`config.mk`:
```
export PLATFORM = asap7
export DESIGN_NAME = unidade_cp
export DESIGN_NICKNAME = d
export VERILOG_FILES = /design/src/rtl/unidade_cp_pkg.sv /design/src/rtl/unidade_cp_pilha.sv /design/src/rtl/unidade_cp.sv
export SDC_FILE = /design/constraint.sdc
export NUM_CORES = 1
export LEC_CHECK = 0
export ABC_AREA = 1
export BUFFER_PORTS_ARGS = -buffer_cell BUFx3_ASAP7_75t_R
export CORE_MARGIN = 1
export CORE_UTILIZATION = 50
export CORNER = WC
export DETAILED_ROUTE_END_ITERATION = 10
export PLACE_DENSITY = 0.72
export RECOVER_POWER = 100
export REMOVE_ABC_BUFFERS = 1
export SLEW_MARGIN = 20
export SYNTH_ARGS = -nofsm -noshare
export SYNTH_HDL_FRONTEND = slang
export SYNTH_SLANG_ARGS = --single-unit
```
`constraint.sdc`:
```
# times in ps, capacitances in fF
create_clock -name clock -period 750 [get_ports clock]
set_input_delay 75 -clock clock [delete_from_list [all_inputs] [get_ports clock]]
set_output_delay 75 -clock clock [all_outputs]
set_load 0.5 [all_outputs]
```
`src/rtl/unidade_cp_pkg.sv`:
```
// Shared types for the program-counter unit: FSM state encoding and the
// next-PC source selector used by the address mux.
package cp_pkg;

    typedef enum logic {
        RUN  = 1'b0,
        HALT = 1'b1
    } estado_t;

    typedef enum logic [2:0] {
        INC,
        BRANCH,
        JUMP,
        JR,
        POP,
        VECTOR,
        HOLD
    } sel_pc_t;

endpackage

```
`src/rtl/unidade_cp_pilha.sv`:
```
// Return-address stack: a small LIFO holding link addresses for Call/Ret
// and interrupt entry/exit. Pushes into a full stack and pops from an empty
// stack are silently ignored here; the caller flags them as errors.
module pilha_retorno #(
    parameter int ADDR_WIDTH  = 10,
    parameter int STACK_DEPTH = 4,
    localparam int CW = $clog2(STACK_DEPTH + 1)
) (
    input  logic                  clock,
    input  logic                  reset,
    input  logic                  push_i,
    input  logic                  pop_i,
    input  logic [ADDR_WIDTH-1:0] dado_i,
    output logic [ADDR_WIDTH-1:0] topo_o,
    output logic                  cheia_o,
    output logic                  vazia_o,
    output logic [CW-1:0]         contagem_o
);

    localparam int IW = $clog2(STACK_DEPTH);

    logic [ADDR_WIDTH-1:0] memoria_q [STACK_DEPTH];
    logic [CW-1:0]         contagem_q;
    logic [CW-1:0]         topoPos;

    assign cheia_o    = (contagem_q == CW'(STACK_DEPTH));
    assign vazia_o    = (contagem_q == '0);
    assign contagem_o = contagem_q;

    // Top entry sits one below the count; its value is meaningless when empty.
    assign topoPos = contagem_q - CW'(1);
    assign topo_o  = memoria_q[topoPos[IW-1:0]];

    // Occupancy tracking; only the count needs a reset to empty the stack.
    always_ff @(posedge clock) begin
        if (reset) begin
            contagem_q <= '0;
        end else if (push_i && !cheia_o) begin
            contagem_q <= contagem_q + CW'(1);
        end else if (pop_i && !vazia_o) begin
            contagem_q <= contagem_q - CW'(1);
        end
    end

    // Storage write at the first free slot; while not full the count fits IW bits.
    always_ff @(posedge clock) begin
        if (push_i && !cheia_o) begin
            memoria_q[contagem_q[IW-1:0]] <= dado_i;
        end
    end

endmodule

```
`src/rtl/unidade_cp.sv`:
```
// Program-counter unit: next-address selection with signed branches,
// jumps, register jumps, call/return through a hardware stack, stall/halt
// control and a single maskable interrupt with a fixed vector.
module unidade_cp
    import cp_pkg::*;
#(
    parameter int ADDR_WIDTH  = 10,
    parameter int STACK_DEPTH = 4,
    parameter int INT_VECTOR  = 1
) (
    input  logic                  clock,
    input  logic                  reset,
    input  logic [ADDR_WIDTH-1:0] desvio_condicional,
    input  logic [ADDR_WIDTH-1:0] desvio_incondicional,
    input  logic [ADDR_WIDTH-1:0] leitura1,
    input  logic                  Branch,
    input  logic                  BranchNE,
    input  logic                  Jump,
    input  logic                  Jr,
    input  logic                  Call,
    input  logic                  Ret,
    input  logic                  Reti,
    input  logic                  zero,
    input  logic                  stall,
    input  logic                  halt,
    input  logic                  resume,
    input  logic                  irq,
    output logic [ADDR_WIDTH-1:0] cp,
    output logic [ADDR_WIDTH-1:0] cp_mais1,
    output logic                  irq_ack,
    output logic                  parado,
    output logic                  int_en,
    output logic                  pilha_overflow,
    output logic                  pilha_underflow
);

    localparam int CW = $clog2(STACK_DEPTH + 1);

    estado_t               estado_q, estado_d;
    logic [ADDR_WIDTH-1:0] cp_q, cp_d;
    logic                  intEn_q, intEn_d;
    logic                  irqAck_q, irqAck_d;
    logic                  overflow_q, overflow_d;
    logic                  underflow_q, underflow_d;

    sel_pc_t               selNormal, selPc;
    logic                  pushNormal, popNormal, retiNormal;
    logic [ADDR_WIDTH-1:0] alvoNormal;
    logic [ADDR_WIDTH-1:0] pcMais1;
    logic                  desvioTomado;

    logic                  pilhaPush, pilhaPop;
    logic [ADDR_WIDTH-1:0] pilhaDado, pilhaTopo;
    logic                  pilhaCheia, pilhaVazia;
    logic [CW-1:0]         pilhaContagem;

    pilha_retorno #(
        .ADDR_WIDTH (ADDR_WIDTH),
        .STACK_DEPTH(STACK_DEPTH)
    ) u_pilha (
        .clock     (clock),
        .reset     (reset),
        .push_i    (pilhaPush),
        .pop_i     (pilhaPop),
        .dado_i    (pilhaDado),
        .topo_o    (pilhaTopo),
        .cheia_o   (pilhaCheia),
        .vazia_o   (pilhaVazia),
        .contagem_o(pilhaContagem)
    );

    assign pcMais1      = cp_q + ADDR_WIDTH'(1);
    assign desvioTomado = (Branch && zero) || (BranchNE && !zero);

    // Sequential (non-interrupt) next address, following the control priority.
    // The offset is two's complement, so plain modular addition handles negatives.
    always_comb begin
        selNormal  = INC;
        pushNormal = 1'b0;
        popNormal  = 1'b0;
        retiNormal = 1'b0;
        if (desvioTomado) begin
            selNormal = BRANCH;
        end else if (Call) begin
            selNormal  = JUMP;
            pushNormal = 1'b1;
        end else if (Jump) begin
            selNormal = JUMP;
        end else if (Ret) begin
            selNormal = POP;
            popNormal = 1'b1;
        end else if (Reti) begin
            selNormal  = POP;
            popNormal  = 1'b1;
            retiNormal = 1'b1;
        end else if (Jr) begin
            selNormal = JR;
        end

        case (selNormal)
            BRANCH:  alvoNormal = pcMais1 + desvio_condicional;
            JUMP:    alvoNormal = desvio_incondicional;
            JR:      alvoNormal = leitura1;
            POP:     alvoNormal = pilhaVazia ? pcMais1 : pilhaTopo;
            default: alvoNormal = pcMais1;
        endcase
    end

    // Decide this cycle's action from the FSM state, and derive stack traffic,
    // interrupt-enable and sticky error flags from it.
    always_comb begin
        selPc       = HOLD;
        pilhaPush   = 1'b0;
        pilhaPop    = 1'b0;
        pilhaDado   = pcMais1;
        estado_d    = estado_q;
        intEn_d     = intEn_q;
        irqAck_d    = 1'b0;
        overflow_d  = overflow_q;
        underflow_d = underflow_q;

        case (estado_q)
            RUN: begin
                if (!stall) begin
                    if (irq && intEn_q) begin
                        selPc     = VECTOR;
                        pilhaPush = 1'b1;
                        pilhaDado = alvoNormal;
                        intEn_d   = 1'b0;
                        irqAck_d  = 1'b1;
                    end else if (halt) begin
                        estado_d = HALT;
                    end else begin
                        selPc     = selNormal;
                        pilhaPush = pushNormal;
                        pilhaPop  = popNormal;
                        if (retiNormal) begin
                            intEn_d = 1'b1;
                        end
                    end
                end
            end
            HALT: begin
                if (irq && intEn_q) begin
                    selPc     = VECTOR;
                    pilhaPush = 1'b1;
                    pilhaDado = cp_q;
                    intEn_d   = 1'b0;
                    irqAck_d  = 1'b1;
                    estado_d  = RUN;
                end else if (resume) begin
                    estado_d = RUN;
                end
            end
            default: estado_d = RUN;
        endcase

        if (pilhaPush && pilhaCheia) begin
            overflow_d = 1'b1;
        end
        if (pilhaPop && pilhaVazia) begin
            underflow_d = 1'b1;
        end

        case (selPc)
            VECTOR:  cp_d = ADDR_WIDTH'(INT_VECTOR);
            HOLD:    cp_d = cp_q;
            default: cp_d = alvoNormal;
        endcase
    end

    // FSM and registered outputs; reset wins over every other input.
    always_ff @(posedge clock) begin
        if (reset) begin
            estado_q    <= RUN;
            cp_q        <= '0;
            intEn_q     <= 1'b1;
            irqAck_q    <= 1'b0;
            overflow_q  <= 1'b0;
            underflow_q <= 1'b0;
        end else begin
            estado_q    <= estado_d;
            cp_q        <= cp_d;
            intEn_q     <= intEn_d;
            irqAck_q    <= irqAck_d;
            overflow_q  <= overflow_d;
            underflow_q <= underflow_d;
        end
    end

    // The stack can never report more entries than it physically holds.
    always_ff @(posedge clock) begin
        if (!reset) begin
            assert (pilhaContagem <= CW'(STACK_DEPTH));
        end
    end

    assign cp              = cp_q;
    assign cp_mais1        = pcMais1;
    assign irq_ack         = irqAck_q;
    assign parado          = (estado_q == HALT);
    assign int_en          = intEn_q;
    assign pilha_overflow  = overflow_q;
    assign pilha_underflow = underflow_q;

endmodule

```
==> flow_summary.toml <==
[placement]
dp_hpwl_um = 1150
port_buffers = 68
placed_cell_area_sq_um = 72.2
routabilityCongestion = 0.575

[critical_path]
end_kind = "flip-flop"
crit_arrival_ps = 753
worstPathRequired_ps = 816
timing.critical_path.buf_inv = 0
cp_max_fo = 10
cpLargestDelayFamily = "simple AND/OR/NAND/NOR gates"
cp_cell_sequence = "NOR2x1, NAND2x1, NOR2x1, NOR2x1, OAI21x1, NAND2x1, NOR2x1, NAND3x1, NAND2x1, AOI21x1, OAI21x1, AOI21x1, AOI21x1, AOI21x1"
cpMaxStageDelayCell = "DFFHQNx1"
critPathMaxStageDelay_ps = 140
worstSetupPathType = "reg2reg"
critPathLaunchType = "flip-flop"

[sta]
setup_viol = 0
setup-tns-final_ps = 0
finalHoldViolCount = 0
skew_ps = 5.68
fmax_mhz = 1460
slew_headroom = 0.418
slew_viol_final = 0
period_share = 0.915
fin_crit_ps = 686
worst_slew_pin_slew_ps = 186
rsz0062_at_grt = "no"

[pwr]
leakage_nw = 827
ir_worst_vdd_mv = 1.78
power.density_nw_per_um2 = 4540

[die]
core_region_area_sq_um = 129
initial_core_util = 0.507
die_x_um = 13.4
die_area_sq_um = 181
rows = 42
fp.dieH_um = 13.4
boundaryPins = 69

[final_layout]
final_area_sq_um = 74.1
final_nets = 692
antenna_cells = 0
synthToLayoutAreaGrowth_pct = 13.2
final-seq-area_sq_um = 16.9
final_layout_size_suffix_gt1_frac = 0.239
multi_input_area_sq_um = 40.8
nFillCells = 720

[drt]
m3_length_um = 752
ant_nets = 0
routed.top_layer = "M5"
drt-total-wl_um = 1440
via_per_inst = 6.76
detail_route.iter0.violations = 66
vias = 4975
drt-pass1-iter-count = 4
wl_m4_um = 108
drc_errors = 0
wl_m2_um = 518
wl_per_cell_um = 1.95

[clock_network]
cts_buffer_depth = 2
cts_sinks = 58
cts_tree = "built"
cts_buffers = 9
cts_root_buf = "BUFx4"
clkTransAtPathRegs_ps = 34
htreeDepth = 3
clock_latency_ps = 91
ctsResizeCount = 0
hold_buffers = 0
cts_setup_buffers = 0

[worst_hold_path]
hp-class = "in2reg"

[yosys]
synth_top_area_frac = 0.258
synth_seq_cells = 58
async_reset_ff_frac = 0
syn_inst = 588
yosys_most_used_dff = "DFFHQNx1"
yosys-top-cells-area = "DFFHQNx1 26%, AOI21x1 12%, NOR2x1 11%"
synth_cell_type_count = 31
ys_seq_area_frac = 0.258
synth_area_sq_um = 65.5
yosys.area.top_type = "DFFHQNx1"
yosysMostFrequentCell = "INVx1"
synth_common_cells = "117 x INVx1, 85 x NOR2x1, 68 x AOI21x1, 58 x DFFHQNx1, 41 x NAND2x1"
syn_area_per_cell_sq_um = 0.111
yosysWarnings = 1

[global_routing]
grt_pass1_vias = 4842
grt_overflow = 0
grt_use_total = 0.101
grt_pass1_wl_um = 2290
grt_max_degree = 21

[job]
max_cap_violations = 0

[outcome]
status = "finished clean"
==> placed cells by master, fill, tap and decap left out <==
| cell type | Yosys | layout |
|---|---|---|
| INVx1 | 117 | 119 |
| NOR2x1 | 85 | 87 |
| AOI21x1 | 68 | 68 |
| DFFHQNx1 | 58 | 58 |
| BUFx3 | 2 | 46 |
| NAND2x1 | 41 | 41 |
| BUFx2 | 23 | 28 |
| OA21x2 | 24 | 24 |
| AND2x2 | 21 | 21 |
| AO21x1 | 21 | 21 |
| AND3x1 | 20 | 20 |
| OAI21x1 | 18 | 18 |
| AO22x1 | 14 | 14 |
| NAND3x1 | 11 | 11 |
| BUFx4 | 0 | 9 |
| XOR2x2 | 7 | 7 |
| NOR3x1 | 6 | 6 |
| OR3x1 | 6 | 6 |
| AO32x1 | 6 | 6 |
| AOI22x1 | 6 | 6 |
| AO221x1 | 5 | 5 |
| AOI221x1 | 5 | 5 |
| AOI211x1 | 4 | 4 |
| INVx2 | 6 | 4 |
| NAND2x2 | 3 | 3 |
| XNOR2x2 | 2 | 2 |
| OR2x2 | 2 | 2 |
| OA211x2 | 2 | 2 |
| BUFx24 | 0 | 2 |
| INVx3 | 0 | 2 |
| MAJx2 | 1 | 1 |
| FAx1 | 1 | 1 |
| BUFx4f | 0 | 1 |
| INVx6 | 0 | 1 |
| BUFx10 | 0 | 1 |
==> stage by stage <==
stage	util	setup slack [ps]	total power (W)	hold slack (ps)	std cells
finish	0.573	63.8	0.000336	16.9	736
global route	0.573	22.8	0.000348	14.7	736
CTS	0.577	74.7	0.000338	17.9	736
detailed placement	0.559	85.7	0.000265	95.8	720
global placement	0.559	96.4	0.000263	95.2	720
floorplan	-	147	0.000242	66.3	562
==> logic make-up after synthesis <==
group                      after synthesis  synth area share
AOI/OAI and AO/OA                      173             0.312
xor gates and xnor gates                 9            0.0221
adders and majority gates                2           0.00512
buffers and inverters                  149             0.116
DFF                                     58             0.258
and+or+nand+nor                        197             0.287
==> registers in the layout (all words and copies together), names as in the netlist <==
| signal | cells |
|---|---|
| pilha_overflow | 1 |
| cp | 10 |
| parado | 1 |
| int_en | 1 |
| u_pilha.memoria_q | 40 |
| irq_ack | 1 |
| pilha_underflow | 1 |
| u_pilha.contagem_o | 3 |
==> layout make-up <==
class,instances,area share
Sequential cell,58,0.228
Inverter,123,0.0734
Clock buffer,13,0.0285
Timing Repair Buffer,74,0.0819
Tap cell,84,0.0331
Multi-Input combinational cell,381,0.551
Clock inverter,3,0.00354
==> layer usage <==
metal  vias to the layer above  track usage
M1                        2009            -
M2                        2648        0.214
M3                         241        0.219
M4                          77       0.0186
M5                           0       0.0353
M6                           0            0
M7                           -            0
==> power by group <==
group / internal (W) / switching, W / total (W)
registers: 0.000120 / 0.00000905 / 0.000129
logic: 0.0000550 / 0.0000765 / 0.000132
clock network: 0.0000457 / 0.0000298 / 0.0000755
total: 0.000220 / 0.000115 / 0.000336
==> worst register-to-register path, stage delays in order (launching register included) <==
cell and delay (ps):
DFFHQNx1 140, NOR2x1 81, NAND2x1 35, NOR2x1 53, NOR2x1 42, OAI21x1 26
NAND2x1 43, NOR2x1 39, NAND3x1 33, NAND2x1 26, AOI21x1 24, OAI21x1 24
AOI21x1 29, AOI21x1 39, AOI21x1 29
==> worst paths after layout <==
check,slack [ps],endpoint,cells after the start,startpoint
min,17,cp[8],2,reset
max,64,u_pilha.memoria_q[1][8],14,cp[0]
max reg2reg,64,u_pilha.memoria_q[1][8],14,cp[0]
min reg2reg,96,u_pilha.memoria_q[3][1],3,u_pilha.memoria_q[3][1]
(Power assumes the default switching activity.)
